==> config.mk <==
export PLATFORM = ihp-sg13g2
export DESIGN_NAME = riscv_fetch_flat
export DESIGN_NICKNAME = d
export VERILOG_FILES = /design/src/rtl/riscv_fetch_pkg.sv /design/src/rtl/riscv_fetch_if.sv /design/src/rtl/riscv_fetch_fifo.sv /design/src/rtl/riscv_fetch.sv /design/src/flat_wrapper.sv
export SDC_FILE = /design/constraint.sdc
export NUM_CORES = 1
export LEC_CHECK = 0
export BUFFER_PORTS_ARGS = -buffer_cell sg13g2_buf_2
export CORE_UTILIZATION = 52
export DETAILED_ROUTE_END_ITERATION = 8
export HOLD_SLACK_MARGIN = 0.12
export PLACE_DENSITY = 0.84
export SETUP_SLACK_MARGIN = 0.02
export SYNTH_ARGS = -nofsm -noshare
export SYNTH_HDL_FRONTEND = slang
export SYNTH_SLANG_ARGS = --single-unit
==> constraint.sdc <==
create_clock -name clk -period 4.9 [get_ports clk]
set_input_delay 0.98 -clock clk [delete_from_list [all_inputs] [get_ports clk]]
set_output_delay 0.98 -clock clk [all_outputs]
set_load 0.03 [all_outputs]
==> src/rtl/riscv_fetch_pkg.sv <==
// Shared types and constants for the instruction-fetch stage.
// Optional feature macro: RISCV_FETCH_MISALIGN_EXC_EN.
package riscv_fetch_pkg;

  typedef enum logic [1:0] {
    IDLE,
    RUN,
    DRAIN
  } fetch_state_e;

  localparam logic [31:0] NOP_INSTRUCTION = 32'h0000_0013;
  localparam logic [31:0] DEFAULT_RESET_ADDRESS = 32'h0000_0200;
  localparam int PC_INCREMENT = 4;

endpackage

==> src/rtl/riscv_fetch_if.sv <==
// Instruction-memory and decode-side signals of the fetch stage.
// Macro RISCV_FETCH_MISALIGN_EXC_EN adds fetch_misaligned.
interface riscv_fetch_if #(
  parameter int INST_ADDR_WIDTH = 32,
  parameter int INST_DATA_WIDTH = 32,
  parameter int PC_WIDTH = 32
);

  logic                       imem_req;
  logic [INST_ADDR_WIDTH-1:0] imem_address;
  logic                       imem_gnt;
  logic                       imem_rvalid;
  logic [INST_DATA_WIDTH-1:0] imem_rdata;
  logic                       stall;
  logic                       branch_taken;
  logic [PC_WIDTH-1:0]        branch_target;
  logic                       exception_taken;
  logic [PC_WIDTH-1:0]        exception_target;
  logic [INST_DATA_WIDTH-1:0] inst_data;
  logic [INST_ADDR_WIDTH-1:0] inst_address;
  logic                       inst_ready;
  logic                       inst_count;
`ifdef RISCV_FETCH_MISALIGN_EXC_EN
  logic                       fetch_misaligned;
`endif

  modport master (
`ifdef RISCV_FETCH_MISALIGN_EXC_EN
    output fetch_misaligned,
`endif
    output imem_req,
    output imem_address,
    output inst_data,
    output inst_address,
    output inst_ready,
    output inst_count,
    input  imem_gnt,
    input  imem_rvalid,
    input  imem_rdata,
    input  stall,
    input  branch_taken,
    input  branch_target,
    input  exception_taken,
    input  exception_target
  );

  modport slave (
`ifdef RISCV_FETCH_MISALIGN_EXC_EN
    input  fetch_misaligned,
`endif
    input  imem_req,
    input  imem_address,
    input  inst_data,
    input  inst_address,
    input  inst_ready,
    input  inst_count,
    output imem_gnt,
    output imem_rvalid,
    output imem_rdata,
    output stall,
    output branch_taken,
    output branch_target,
    output exception_taken,
    output exception_target
  );

endinterface

==> src/rtl/riscv_fetch_fifo.sv <==
// Prefetch FIFO holding {pc, instruction word} pairs.
// Clear wins over push/pop; push while full is allowed with a pop.
module riscv_fetch_fifo #(
  parameter int DATA_W = 32,
  parameter int ADDR_W = 32,
  parameter int DEPTH = 2,
  localparam int CW = $clog2(DEPTH + 1)
) (
  input  logic              clk,
  input  logic              reset,
  input  logic              push,
  input  logic [DATA_W-1:0] push_data,
  input  logic [ADDR_W-1:0] push_addr,
  input  logic              pop,
  input  logic              clear,
  output logic [DATA_W-1:0] head_data,
  output logic [ADDR_W-1:0] head_addr,
  output logic              full,
  output logic              empty,
  output logic [CW-1:0]     count
);

  localparam int PW = $clog2(DEPTH);

  logic [DATA_W-1:0] data_q [DEPTH];
  logic [ADDR_W-1:0] addr_q [DEPTH];
  logic [PW-1:0]     rd_ptr;
  logic [PW-1:0]     wr_ptr;
  logic              do_push;
  logic              do_pop;

  assign empty     = (count == '0);
  assign full      = (count == CW'(DEPTH));
  assign do_pop    = pop && !empty;
  assign do_push   = push && (!full || do_pop);
  assign head_data = data_q[rd_ptr];
  assign head_addr = addr_q[rd_ptr];

  // Storage, pointers and occupancy.
  always_ff @(posedge clk or posedge reset) begin
    if (reset) begin
      rd_ptr <= '0;
      wr_ptr <= '0;
      count  <= '0;
      for (int i = 0; i < DEPTH; i++) begin
        data_q[i] <= '0;
        addr_q[i] <= '0;
      end
    end else if (clear) begin
      rd_ptr <= '0;
      wr_ptr <= '0;
      count  <= '0;
    end else begin
      if (do_push) begin
        data_q[wr_ptr] <= push_data;
        addr_q[wr_ptr] <= push_addr;
        wr_ptr <= wr_ptr + PW'(1);
      end
      if (do_pop) begin
        rd_ptr <= rd_ptr + PW'(1);
      end
      count <= count + CW'(do_push) - CW'(do_pop);
    end
  end

endmodule

==> src/rtl/riscv_fetch.sv <==
// Fetch stage: PC, in-order imem requests, prefetch FIFO, redirects.
// Macro RISCV_FETCH_MISALIGN_EXC_EN: misaligned targets yield a NOP entry.
module riscv_fetch
  import riscv_fetch_pkg::*;
#(
  parameter int INST_ADDR_WIDTH = 32,
  parameter int INST_DATA_WIDTH = 32,
  parameter int PC_WIDTH = 32,
  parameter logic [31:0] RESET_ADDRESS = DEFAULT_RESET_ADDRESS,
  parameter int FIFO_DEPTH = 2
) (
  input logic           clk,
  input logic           reset,
  riscv_fetch_if.master bus
);

  localparam int CW = $clog2(FIFO_DEPTH + 1);
  localparam int QW = $clog2(FIFO_DEPTH);

  fetch_state_e               state_q;
  fetch_state_e               state_d;
  logic [PC_WIDTH-1:0]        pc;
  logic [PC_WIDTH-1:0]        raw_target;
  logic [PC_WIDTH-1:0]        target;
  logic [CW-1:0]              outstanding;
  logic [CW-1:0]              out_next;
  logic [CW-1:0]              occ;
  logic [CW:0]                inflight;
  logic                       redirect;
  logic                       issue;
  logic                       rsp;
  logic                       push_rsp;
  logic                       push;
  logic                       pop;
  logic                       empty;
  logic                       full;
  logic                       hold;
  logic [INST_DATA_WIDTH-1:0] push_data;
  logic [INST_ADDR_WIDTH-1:0] push_addr;
  logic [INST_DATA_WIDTH-1:0] head_data;
  logic [INST_ADDR_WIDTH-1:0] head_addr;
  logic [INST_ADDR_WIDTH-1:0] aq [FIFO_DEPTH];
  logic [QW-1:0]              aq_wr;
  logic [QW-1:0]              aq_rd;

  assign redirect   = bus.exception_taken || bus.branch_taken;
  assign raw_target = bus.exception_taken ? bus.exception_target
                                          : bus.branch_target;

`ifdef RISCV_FETCH_MISALIGN_EXC_EN
  logic nop_pend;
  logic mis_target;

  assign target     = raw_target;
  assign mis_target = (target[1:0] != 2'b00);

  // Misaligned redirect: park fetch and queue one NOP marker entry.
  always_ff @(posedge clk or posedge reset) begin
    if (reset) begin
      hold     <= 1'b0;
      nop_pend <= 1'b0;
    end else if (redirect) begin
      hold     <= mis_target;
      nop_pend <= mis_target;
    end else if (nop_pend) begin
      nop_pend <= 1'b0;
    end
  end

  assign bus.fetch_misaligned = hold && !empty;
  assign push      = push_rsp || (nop_pend && !redirect);
  assign push_data = nop_pend ? INST_DATA_WIDTH'(NOP_INSTRUCTION)
                              : bus.imem_rdata;
  assign push_addr = nop_pend ? INST_ADDR_WIDTH'(pc) : aq[aq_rd];
`else
  assign target    = raw_target & ~PC_WIDTH'(3);
  assign hold      = 1'b0;
  assign push      = push_rsp;
  assign push_data = bus.imem_rdata;
  assign push_addr = aq[aq_rd];
`endif

  assign issue    = bus.imem_req && bus.imem_gnt;
  assign rsp      = bus.imem_rvalid && (outstanding != '0);
  assign out_next = outstanding + CW'(issue) - CW'(rsp);
  assign inflight = (CW+1)'(outstanding) + (CW+1)'(occ);
  assign push_rsp = rsp && (state_q == RUN) && !redirect && !hold
                    && (!full || pop);
  assign pop      = !empty && !bus.stall && !redirect;

  assign bus.imem_req = (state_q == RUN) && !hold
                        && (inflight < (CW+1)'(FIFO_DEPTH));
  assign bus.imem_address = (state_q == IDLE) ? '0
                                              : INST_ADDR_WIDTH'(pc);

  assign bus.inst_ready   = !empty;
  assign bus.inst_count   = !empty;
  assign bus.inst_data    = empty ? '0 : head_data;
  assign bus.inst_address = empty ? '0 : head_addr;

  // Next state: leave RUN to drain stale responses after a redirect.
  always_comb begin
    state_d = state_q;
    unique case (state_q)
      IDLE:    state_d = RUN;
      RUN:     if (redirect && out_next != '0) state_d = DRAIN;
      DRAIN:   if (out_next == '0) state_d = RUN;
      default: state_d = IDLE;
    endcase
  end

  // State, PC and outstanding-request counter.
  always_ff @(posedge clk or posedge reset) begin
    if (reset) begin
      state_q     <= IDLE;
      pc          <= PC_WIDTH'(RESET_ADDRESS);
      outstanding <= '0;
    end else begin
      state_q     <= state_d;
      outstanding <= out_next;
      if (redirect) begin
        pc <= target;
      end else if (issue) begin
        pc <= pc + PC_WIDTH'(PC_INCREMENT);
      end
    end
  end

  // PCs of granted requests, consumed in order as responses return.
  always_ff @(posedge clk or posedge reset) begin
    if (reset) begin
      aq_wr <= '0;
      aq_rd <= '0;
      for (int i = 0; i < FIFO_DEPTH; i++) begin
        aq[i] <= '0;
      end
    end else begin
      if (issue) begin
        aq[aq_wr] <= INST_ADDR_WIDTH'(pc);
        aq_wr     <= aq_wr + QW'(1);
      end
      if (rsp) begin
        aq_rd <= aq_rd + QW'(1);
      end
    end
  end

  riscv_fetch_fifo #(
    .DATA_W (INST_DATA_WIDTH),
    .ADDR_W (INST_ADDR_WIDTH),
    .DEPTH  (FIFO_DEPTH)
  ) u_fifo (
    .clk       (clk),
    .reset     (reset),
    .push      (push),
    .push_data (push_data),
    .push_addr (push_addr),
    .pop       (pop),
    .clear     (redirect),
    .head_data (head_data),
    .head_addr (head_addr),
    .full      (full),
    .empty     (empty),
    .count     (occ)
  );

endmodule
==> src/flat_wrapper.sv <==
// flat-port wrapper written by rule: the top's interface ports become plain ports
module riscv_fetch_flat import riscv_fetch_pkg::*;
#(
  parameter int INST_ADDR_WIDTH = 32,
  parameter int INST_DATA_WIDTH = 32,
  parameter int PC_WIDTH = 32,
  parameter logic [31:0] RESET_ADDRESS = DEFAULT_RESET_ADDRESS,
  parameter int FIFO_DEPTH = 2
)
  (clk, reset, bus_imem_req, bus_imem_address, bus_inst_data, bus_inst_address, bus_inst_ready, bus_inst_count, bus_imem_gnt, bus_imem_rvalid, bus_imem_rdata, bus_stall, bus_branch_taken, bus_branch_target, bus_exception_taken, bus_exception_target);
  riscv_fetch_if #(.INST_ADDR_WIDTH(INST_ADDR_WIDTH), .INST_DATA_WIDTH(INST_DATA_WIDTH), .PC_WIDTH(PC_WIDTH)) bus_i ();
  input logic clk;
  input logic reset;
  output wire logic [$bits(bus_i.imem_req)-1:0] bus_imem_req;
  output wire logic [$bits(bus_i.imem_address)-1:0] bus_imem_address;
  output wire logic [$bits(bus_i.inst_data)-1:0] bus_inst_data;
  output wire logic [$bits(bus_i.inst_address)-1:0] bus_inst_address;
  output wire logic [$bits(bus_i.inst_ready)-1:0] bus_inst_ready;
  output wire logic [$bits(bus_i.inst_count)-1:0] bus_inst_count;
  input wire logic [$bits(bus_i.imem_gnt)-1:0] bus_imem_gnt;
  input wire logic [$bits(bus_i.imem_rvalid)-1:0] bus_imem_rvalid;
  input wire logic [$bits(bus_i.imem_rdata)-1:0] bus_imem_rdata;
  input wire logic [$bits(bus_i.stall)-1:0] bus_stall;
  input wire logic [$bits(bus_i.branch_taken)-1:0] bus_branch_taken;
  input wire logic [$bits(bus_i.branch_target)-1:0] bus_branch_target;
  input wire logic [$bits(bus_i.exception_taken)-1:0] bus_exception_taken;
  input wire logic [$bits(bus_i.exception_target)-1:0] bus_exception_target;
  assign bus_imem_req = bus_i.imem_req;
  assign bus_imem_address = bus_i.imem_address;
  assign bus_inst_data = bus_i.inst_data;
  assign bus_inst_address = bus_i.inst_address;
  assign bus_inst_ready = bus_i.inst_ready;
  assign bus_inst_count = bus_i.inst_count;
  assign bus_i.imem_gnt = bus_imem_gnt;
  assign bus_i.imem_rvalid = bus_imem_rvalid;
  assign bus_i.imem_rdata = bus_imem_rdata;
  assign bus_i.stall = bus_stall;
  assign bus_i.branch_taken = bus_branch_taken;
  assign bus_i.branch_target = bus_branch_target;
  assign bus_i.exception_taken = bus_exception_taken;
  assign bus_i.exception_target = bus_exception_target;
  riscv_fetch #(.INST_ADDR_WIDTH(INST_ADDR_WIDTH), .INST_DATA_WIDTH(INST_DATA_WIDTH), .PC_WIDTH(PC_WIDTH), .RESET_ADDRESS(RESET_ADDRESS), .FIFO_DEPTH(FIFO_DEPTH)) u_core (.clk(clk), .reset(reset), .bus(bus_i));
endmodule
## Word level (Yosys, flattened, before mapping)

Index checks and enable logic that the tools add are counted.

| cells by class | value |
|---|---|
| order comparisons | 7 |
| divide/modulo/power cells | 0 |
| reduce and logical (&&, ||, !) cells | 30 |
| add/subtract/negate cells | 10 |
| multipliers | 0 |
| equal/unequal tests | 5 |
| shift-type cells | 0 |
| bitwise gates (word level) | 5 |
| mux-type cells | 30 |

Operators with widths:

| kind | count |
|---|---|
| $mux W32 | 17 |
| $bwmux W64 | 3 |
| $demux W32 S1 | 2 |
| $add A32 B3 Y32 const B | 1 |
| $logic_and A1 B1 Y1 | 13 |
| $reduce_bool A2 Y1 | 5 |
| $ge A2 B2 Y1 const B | 4 |
| $not A1 Y2 | 4 |
| $logic_not A2 Y1 | 3 |
| $mux W2 | 3 |
| $pmux W2 S3 | 1 |
| $add A1 B1 Y1 const B | 4 |
| $add A2 B1 Y2 | 2 |
| $eq A2 B2 Y1 const B | 2 |
| $logic_not A1 Y1 | 4 |
| $lt A2 B1 Y1 const B | 2 |
| $mux W1 | 4 |
| $reduce_and A2 Y1 | 2 |
| $sub A2 B1 Y2 | 2 |
| $add A2 B2 Y3 | 1 |
| $logic_or A1 B1 Y1 | 3 |
| $lt A3 B2 Y1 const B | 1 |
| $eq A2 B1 Y1 const B | 1 |
| $ne A2 B1 Y1 const B | 1 |
| 2 further kinds | 2 |

| word-level totals | value |
|---|---|
| bits in latches | 0 |
| RAM bits | 0 |
| logic and storage cells | 101 |
| memories kept | 0 |
| register bits | 234 |
| output and inout bits | 99 |
| memory bits (read-only) | 0 |

## Depth between registers and ports, before layout

Gate-level depths: netlist of run 1.

| depth | value |
|---|---|
| word-level depth | 10 |
| depth in mapped cells | 9 |

## Hierarchy

From an unflattened synthesis of run 1, not the netlist that was laid out.

| second synthesis, totals | value |
|---|---|
| cell total of the unflattened synthesis | 1004 |
| area total of the unflattened synthesis | 21405.6 um2 |

By module, submodules not included:

| module | instances | cells each | area each (um2) | seq. area each (um2) |
|---|---|---|---|---|
| riscv_fetch_fifo | 1 | 373 | 10712.2 | 6466.5 |
| riscv_fetch | 1 | 631 | 10693.4 | 4702.9 |

## Least setup slack after synthesis of run 1

OpenSTA, ideal clock, no wires.

| timing | value |
|---|---|
| path kind | register to output |
| from | register u_core.u_fifo.count[0] |
| to | output bus_inst_ready |
| setup slack | 3.009 ns |
| data arrival time | 0.911 ns |
| required time | 3.920 ns |
| path buffers | 4 |
| stages on the path, launching flop included | 7 |
| cell sequence | dfrbpq_1 -> buf_2 -> nor2_1 -> buf_1 -> buf_1 -> inv_1 -> buf_1 |

| between the ends | value |
|---|---|
| cells in the longest elaborated chain, start to end | 2 |

RTL lines:

| element | RTL line | RTL |
|---|---|---|
| start: declaration | riscv_fetch_fifo.sv:20 | `output logic [CW-1:0] count` |
| start signal: assignment | riscv_fetch_fifo.sv:62 | `count <= count + CW'(do_push) - CW'(do_pop);` |
| $logic_not A2 Y1 | riscv_fetch_fifo.sv:32 | `assign empty = (count == '0);` |
| $logic_not A1 Y1 | n/a |  |
| end: declaration | flat_wrapper.sv:18 | `output wire logic [$bits(bus_i.inst_ready)-1:0] bus_inst_ready;` |

No other way between the ends.

## Worst setup path in the final report of run 1

| timing | value |
|---|---|
| from | register u_core.u_fifo.rd_ptr |
| to | output bus_inst_data[3] |

| between the ends | value |
|---|---|
| cells in the longest elaborated chain, start to end | 5 |

RTL lines:

| element | RTL line | RTL |
|---|---|---|
| start: declaration | riscv_fetch_fifo.sv:27 | `logic [PW-1:0] rd_ptr;` |
| start signal: assignment | riscv_fetch_fifo.sv:60 | `rd_ptr <= rd_ptr + PW'(1);` |
| $not A1 Y2 (implied by the code) | riscv_fetch_fifo.sv:36 | `assign head_data = data_q[rd_ptr];` |
| $mux W32 (implied by the code) (3 in a row) | riscv_fetch_fifo.sv:36 |  |
| $mux W32 | riscv_fetch.sv:98 | `assign bus.inst_data = empty ? '0 : head_data;` |
| end: declaration | flat_wrapper.sv:16 | `output wire logic [$bits(bus_i.inst_data)-1:0] bus_inst_data;` |

No other way between the ends. The select of a mux whose other input is x is not followed.

==> flow_summary.toml, run 1 <==
[placed_design]
place.gp.congestion = 0.568
dpl.hpwl_um = 31800
portBuffers = 193
place_inst = 1315

[die]
die_height_um = 237
die_w_um = 237
die_area_mm2 = 0.0560
start_util_pct = 53.4
design.core.area_mm2 = 0.0395
nWellTaps = 0
io_pins = 202
rows = 52

[global_routing]
antenna_found_initial = 0
grt_use_total_pct = 9.49
gr-total-overflow = 0
grt_pass1_vias = 9122
grt_max_degree = 9
grt_pass1_wl_um = 62900

[timing]
fmax_ghz = 0.353
finalCritPeriodShare_pct = 57.8
clock_skew_ns = 0.0119
slew_violations = 0
finalSetupViolCount = 0
grt_setup_unrepaired = "false"
slew-limit-headroom_pct = 79.0
fin_crit_ns = 2.83
tightest_slew_ns = 0.526
drv_fanout = 0
setup_tns_ns = 0
hold_viol = 0

[layout]
drive_gt1_share_pct = 18.2
syn_to_final_growth_pct = 13.4
finalCoreUtilization_pct = 60.6
register_area_mm2 = 0.0110
multi_input_area_mm2 = 0.00869
fillers = 1890
stdcell_count = 1348
fin_nets = 1453
diodes = 0

[synthesis]
yosys-top-cells-area = "dfrbpq_1 52%, mux2_1 18%, a21oi_1 4.6%"
synth_compound_area_share_pct = 8.10
syn_area_mm2 = 0.0211
synth_xor_xnor_area_share_pct = 1.03
synthMuxAreaShare_pct = 17.9
synthSimpleGateAreaFrac_pct = 14.1
yosys_warnings = 1
ys_ff_latch = 224
yosysTopAreaCellShare_pct = 52.0
synth_top_flop_cell = "dfrbpq_1"
synth_top_area_cell = "dfrbpq_1"
synth_sequential_area_ratio_pct = 52.0
syn_avg_cell_area_um2 = 19.3
synth_comb_area_leader = "multiplexers"
synthCells = 1094
ys_types = 39

[cts]
path_clk_slew_ns = 0.03
cts_tree = "built"
cts_buffers = 33
cts_num_sinks = 224
h-tree-depth = 2
clk_latency_ns = 0.31
cts_buffer_depth = 3
postCtsHoldBufs = 0
root_buffer = "buf_8"
cts_resized = 0
cts_setup_buffers = 0

[route]
postRouteAntennaNets = 0
vias = 8726
drt_wl_total_um = 40900
wl_per_cell_um = 30.4
dr.pass1.iters = 5
drc = 0
routed_via_density = 6.47
drtIter0Drc = 542

[min_path]
min_path_type = "reg2reg"
hp-start = "u_core.aq[20]"

[worst_setup_path]
r2r-start = "u_core.state_q[0]"
cp-start-kind = "flip-flop"
path_max_fanout = 8
end_kind = "output pin"
worstSetupPathType = "reg2out"
critPathLaunch = "u_core.u_fifo.rd_ptr"
cp.required_ns = 3.92
cp_data_arrival_time_ns = 1.85

[power_and_ir_drop]
ir_worst_vdd_mv = 8.39
power_density_mw_per_mm2 = 265
p_leak_nw = 1150

[outcome]
status = "finished, final reports clean"

[flow_run]
cap_violations = 0
[cells by family (layout without fill, tap and decap cells)]
| kind of cell | count (synthesis) | count (layout) |
|---|---|---|
| AOI/OAI and AO/OA | 176 | 176 |
| xor gates and xnor gates | 15 | 15 |
| buffers and inverters | 136 | 387 |
| DFF | 224 | 224 |
| muxes | 208 | 208 |
| other | 1 | 4 |
| and+or+nand+nor | 334 | 334 |
[state kept, by name (all words and copies together) (netlist names)]
signal and flops:
u_core.u_fifo.wr_ptr 1, u_core.aq_wr 1, u_core.u_fifo.count 2, u_core.aq_rd 1, u_core.aq 60, u_core.u_fifo.rd_ptr 1, u_core.u_fifo.addr_q 60, u_core.pc 30
u_core.u_fifo.data_q 64, u_core.state_q 2, u_core.outstanding 2
[worst paths after layout]
path | endpoint | slack (ns) | cells past startpoint
hold reg to reg | u_core.aq[20] | 0.28 | 2
hold / removal | u_core.aq[20] | 0.28 | 2
setup / recovery | bus_inst_data[3] | 2.07 | 9
setup reg to reg | u_core.aq[62] | 2.69 | 7
max in group asynchronous | u_core.u_fifo.data_q[10] | 2.80 | 7
min in group asynchronous | u_core.aq[25] | 0.93 | 2
[per-stage QoR]
| step | power [mW] | cell area [um^2] | worst slack [ns] | hold WS [ns] |
|---|---|---|---|---|
| final | 6.34 | 23900 | 2.07 | 0.284 |
| after detailed placement | 4.92 | 22600 | 2.01 | 0.277 |
| after CTS | 6.34 | 23900 | 2.04 | 0.284 |
| after global routing | 6.58 | 23900 | 1.85 | 0.292 |
| after floorplan | 4.59 | 21100 | 1.79 | 0.263 |
| after global placement | 4.85 | 22600 | 2.04 | 0.271 |
[power breakdown]
group          switching (mW)  internal [mW]
registers               0.266           3.32
logic                   0.674          0.676
clock network           0.503          0.900
total                    1.44           4.89
[routing by layer]
metal	wire length (um)	share of wire [%]	track usage (%)	vias up
Metal4	1400	3.4	0.395	3
Metal3	18700	46	15.4	217
Metal1	-	-	-	4460
Metal2	20800	51	22.9	4046
Metal5	9	0.022	0	-
[placed cells by master, fill, tap and decap left out, types with 2 or more instances in the layout]
| master | count |
|---|---|
| or4_1 | 5 |
| nand2_1 | 96 |
| nor3_1 | 12 |
| and3_1 | 4 |
| nor4_1 | 7 |
| xor2_1 | 6 |
| buf_2 | 193 |
| nor2_2 | 2 |
| dfrbpq_1 | 224 |
| and4_1 | 3 |
| a21o_1 | 3 |
| nor2b_1 | 22 |
| buf_1 | 129 |
| nor4_2 | 4 |
| xnor2_1 | 9 |
| nand2b_1 | 78 |
| nor3_2 | 2 |
| nor2_1 | 44 |
| mux2_2 | 2 |
| buf_8 | 5 |
| a21oi_1 | 106 |
| inv_2 | 3 |
| nand4_1 | 18 |
| a221oi_1 | 15 |
| and4_2 | 2 |
| inv_1 | 29 |
| tielo | 4 |
| a22oi_1 | 12 |
| o21ai_1 | 40 |
| nand3_1 | 17 |
| and2_1 | 7 |
| or2_1 | 4 |
| mux2_1 | 206 |
| buf_16 | 28 |
| nand3b_1 | 2 |
| nand2_2 | 3 |
[cell type report]
class / count / share of cell area, %
inverter: 32 / 0.750
tie: 4 / 0.121
sequential: 224 / 45.8
timing repair buffer: 322 / 11.2
multi-input combinational: 733 / 36.3
clock buffer: 33 / 5.80
[synthesized netlist by cell type (all sizes together), types with 6 or more instances]
library cell and n:
xor2 6, xnor2 9, buf 104, inv 32, nor3 14, a22oi 12, dfrbpq 224, nand2 99
nor4 11, o21ai 40, and2 7, nand2b 78, nand4 18, nor2 46, nor2b 22, mux2 208
a21oi 106, nand3 17, a221oi 15
[critical path, cell delays in order, from the launching register on]
cell      delay, ns
dfrbpq_1       0.24
buf_1          0.18
buf_1          0.18
buf_1          0.16
buf_1          0.16
buf_1          0.16
buf_1          0.18
nand2b_1       0.11
a21oi_1        0.07
buf_2          0.13
(Power assumes the default switching activity.)
==> run 2: changes to the inputs <==
Clock period 4.9 ns to 2.4 ns, I/O delays scaled along.
==> flow_summary.toml, run 2 (synthesized netlist as in run 1, its figures left out) <==
[route]
vias = 8790
postRouteAntennaNets = 0
drc = 0
wl_per_cell_um = 30.5
drt_wl_total_um = 41700
routed_via_density = 6.43
drtIter0Drc = 497
dr.pass1.iters = 5

[timing]
whs_ns = 0.288
fmax_ghz = 0.487
fin_crit_ns = 2.05
postLayoutSetupSlackWorst_ns = 0.349
hold_viol = 0
slew_violations = 0
setup_tns_ns = 0
slew-limit-headroom_pct = 75.8
finalCritPeriodShare_pct = 85.5
grt_setup_unrepaired = "false"
drv_fanout = 0
clock_skew_ns = 0.00448
finalSetupViolCount = 0
tightest_slew_ns = 0.608

[cts]
cts_setup_buffers = 0
cts_buffer_depth = 3
cts_resized = 0
path_clk_slew_ns = 0.03
clk_latency_ns = 0.30
h-tree-depth = 2
cts_num_sinks = 224
postCtsHoldBufs = 0
cts_buffers = 33
cts_tree = "built"
root_buffer = "buf_8"

[die]
nWellTaps = 0
die_area_mm2 = 0.0560
rows = 52
die_w_um = 237
start_util_pct = 53.4
die_height_um = 237
io_pins = 202
design.core.area_mm2 = 0.0395

[layout]
final_cell_area_mm2 = 0.0242
finalCoreUtilization_pct = 61.3
top_register = "u_core.u_fifo.data_q"
final_common_cell = "dfrbpq_1"
diodes = 0
syn_to_final_growth_pct = 14.7
multi_input_area_mm2 = 0.00869
fillers = 1861
final_cell_mix = "224 x dfrbpq_1, 206 x mux2_1, 202 x buf_2"
stdcell_count = 1367
biggestRegsByFlops = "u_core.u_fifo.data_q (64), u_core.aq (60), u_core.u_fifo.addr_q (60)"
fin_nets = 1472
register_area_mm2 = 0.0110
largest_reg_flops = 64
drive_gt1_share_pct = 19.3

[worst_setup_path]
cp_data_arrival_time_ns = 1.57
end_kind = "output pin"
cp-start-kind = "flip-flop"
worstSetupPathType = "reg2out"
cp.required_ns = 1.92
path_max_fanout = 8

[placed_design]
dpl.hpwl_um = 33000
place_ws_ns = 0.387
portBuffers = 193
place_inst = 1334
place.gp.congestion = 0.559
place_area_mm2 = 0.0228

[power_and_ir_drop]
ir_worst_vdd_mv = 9.41
p_leak_nw = 1140
power_mw = 13.0
power_density_mw_per_mm2 = 535

[global_routing]
grt_pass1_wl_um = 63400
grt_max_degree = 9
grt_use_total_pct = 9.57
grt_pass1_vias = 9043
antenna_found_initial = 0
gr-total-overflow = 0

[outcome]
status = "finished, final reports clean"

[min_path]
min_path_type = "reg2reg"

[flow_run]
cap_violations = 0
run 2: cell count changes in the layout (fill, tap and decap cells not counted), sizes merged:
| cell | previous run | this run |
|---|---|---|
| buf | 355 | 374 |
run 2: report_power, final:
part           internal (mW)  switching (mW)
combinational           1.42            1.39
clock                   1.84           0.997
sequential              6.77           0.536
run 2: layer usage:
layer | vias to the layer above | wire [um] | global-route usage, %
Metal5 | - | 25 | 0
Metal4 | 4 | 1060 | 0.140
Metal3 | 195 | 19000 | 15.4
Metal2 | 4087 | 21700 | 23.5
Metal1 | 4504 | - | -
run 2: worst paths after layout:
path / startpoint / slack, ns / cells after the start / end
max in group asynchronous: reset / 1.22 / 5 / u_core.aq[24]
min in group asynchronous: reset / 0.58 / 3 / u_core.aq[11]
setup reg to reg: u_core.outstanding[0] / 0.65 / 7 / u_core.u_fifo.addr_q[50]
hold reg to reg: u_core.aq[6] / 0.29 / 2 / u_core.aq[6]
setup / recovery: u_core.u_fifo.count[0] / 0.35 / 5 / bus_inst_address[28]
hold / removal: u_core.aq[6] / 0.29 / 2 / u_core.aq[6]
run 2: cell type report:
| cell class | instances | area share [%] |
|---|---|---|
| inverter | 32 | 0.756 |
| clock buffer | 33 | 5.73 |
| multi-input combinational | 733 | 35.9 |
| timing repair buffer | 341 | 12.2 |
| tie | 4 | 0.120 |
| sequential | 224 | 45.3 |
run 2: worst max-delay path, stage by stage (launching register included):
cell	delay, ns
dfrbpq_1	0.24
nor2_1	0.50
buf_8	0.21
buf_2	0.13
a21oi_1	0.06
buf_2	0.13
==> run 3: changes to the inputs <==
--- a/config.mk
+++ b/config.mk
@@ -8,6 +8,8 @@
 export BUFFER_PORTS_ARGS = -buffer_cell sg13g2_buf_2
-export CORE_UTILIZATION = 52
+export CELL_PAD_IN_SITES_DETAIL_PLACEMENT = 0
+export CELL_PAD_IN_SITES_GLOBAL_PLACEMENT = 1
+export CORE_UTILIZATION = 42
 export DETAILED_ROUTE_END_ITERATION = 8
 export HOLD_SLACK_MARGIN = 0.12
-export PLACE_DENSITY = 0.84
+export PLACE_DENSITY = 0.83
 export SETUP_SLACK_MARGIN = 0.02
--- a/constraint.sdc
+++ b/constraint.sdc
@@ -3,2 +3,2 @@
 set_output_delay 0.48 -clock clk [all_outputs]
-set_load 0.03 [all_outputs]
+set_load 0.005 [all_outputs]
==> flow_summary.toml, run 3 (synthesized netlist as in run 1, its figures left out) <==
[power_and_ir_drop]
p_leak_nw = 1710
ir_worst_vdd_mv = 7.24
power_density_mw_per_mm2 = 522
power_mw = 12.6

[cts]
cts_buffer_depth = 3
clk_latency_ns = 0.30
cts_tree = "built"
root_buffer = "buf_8"
cts_buffers = 33
h-tree-depth = 2
cts_resized = 0
cts_num_sinks = 224
path_clk_slew_ns = 0.03
postCtsHoldBufs = 0
cts_setup_buffers = 0

[layout]
biggestRegsByFlops = "u_core.u_fifo.data_q (64), u_core.aq (60), u_core.u_fifo.addr_q (60)"
top_register = "u_core.u_fifo.data_q"
syn_to_final_growth_pct = 14.5
fin_nets = 1479
final_cell_area_mm2 = 0.0242
finalCoreUtilization_pct = 49.3
drive_gt1_share_pct = 18.7
final_common_cell = "dfrbpq_1"
final_cell_mix = "224 x dfrbpq_1, 206 x mux2_1, 201 x buf_2"
largest_reg_flops = 64
diodes = 0
fillers = 2760

[worst_setup_path]
critPathLaunch = "u_core.u_fifo.count[1]"
cp_data_arrival_time_ns = 1.52
cp.required_ns = 1.92
max_stage_delay_ns = 0.32
critPathBufInv = 3
cp-start-kind = "flip-flop"
slowest_stage = "nor2_1"
r2r-start = "u_core.state_q[0]"
worstSetupPathType = "reg2out"
crit_top_cell = "buf_1"
end_kind = "output pin"
path_max_fanout = 8
path_delay_family = "buffers and inverters"
crit_chain = "nor2_1 > buf_1 > buf_1 > a21oi_1 > buf_2"

[placed_design]
portBuffers = 193
place.gp.congestion = 0.545
place_area_mm2 = 0.0228
dpl.hpwl_um = 33600

[route]
drt_wl_total_um = 41800
drc = 0
drtIter0Drc = 461
dr.pass1.iters = 5
wl_per_cell_um = 30.4
vias = 8381
routed_via_density = 6.10
postRouteAntennaNets = 0

[die]
io_pins = 202
die_height_um = 259
die_area_mm2 = 0.0672
nWellTaps = 0
start_util_pct = 43.1
die_w_um = 259
design.core.area_mm2 = 0.0490
rows = 58

[global_routing]
gr-total-overflow = 0
grt_use_total_pct = 8.04
antenna_found_initial = 0
grt_max_degree = 9
grt_pass1_vias = 9078
grt_pass1_wl_um = 64100

[timing]
slew_violations = 0
hold_viol = 0
fmax_ghz = 0.500
grt_setup_unrepaired = "false"
drv_fanout = 0
finalCritPeriodShare_pct = 83.3
slew-limit-headroom_pct = 83.0
fin_crit_ns = 2.00
finalSetupViolCount = 0
tightest_slew_ns = 0.425
clock_skew_ns = 0.00876
setup_tns_ns = 0

[min_path]
hp-start = "u_core.aq[6]"
min_path_type = "reg2reg"

[outcome]
status = "finished, final reports clean"

[flow_run]
cap_violations = 0
==> run 3: final cells by class <==
class                   count  area (um^2)  area share (%)
tie cells                   4         29.0           0.120
multi-input cells         733         8690            35.9
repair buffers            348         2930            12.1
inverters                  32          183           0.757
clock buffers              33         1390            5.74
flip-flops and latches    224        11000            45.4
==> run 3: metrics by stage <==
step / worst slack (ns) / hold slack (ns) / std cells
floorplan: 0.727 / 0.263 / 1097
global placement: 0.453 / 0.272 / 1341
detailed placement: 0.403 / 0.278 / 1341
CTS: 0.339 / 0.285 / 1374
global route: 0.171 / 0.297 / 1374
finish: 0.400 / 0.281 / 1374
==> run 3: final timing paths <==
kind	to	slack [ns]	cells after the start
min in group asynchronous	u_core.aq[20]	0.58	3
worst min register to register	u_core.aq[6]	0.28	2
worst max register to register	u_core.pc[23]	0.68	7
worst max-delay path	bus_inst_data[12]	0.40	5
worst min-delay path	u_core.aq[6]	0.28	2
max in group asynchronous	u_core.aq[34]	1.21	5
==> run 3: metal layers <==
layer / vias up / track usage [%] / wire length, um
Metal4: 0 / 0.242 / 837
Metal3: 95 / 13.9 / 20100
Metal2: 3770 / 18.4 / 20900
Metal5: - / 0 / 0
Metal1: 4516 / - / -
==> run 3: worst register-to-register path, stage by stage, from the launching register on <==
cell and delay [ns]:
dfrbpq_1 0.22, nor2b_1 0.16, nand4_1 0.37, buf_1 0.20, buf_1 0.19, o21ai_1 0.17, and4_2 0.22, a221oi_1 0.06
==> run 3: where the power goes <==
part / internal [mW] / switching (mW) / total [mW]
sequential: 6.77 / 0.513 / 7.28
clock: 1.84 / 0.997 / 2.84
combinational: 1.39 / 1.12 / 2.51
total: 10.0 / 2.63 / 12.6
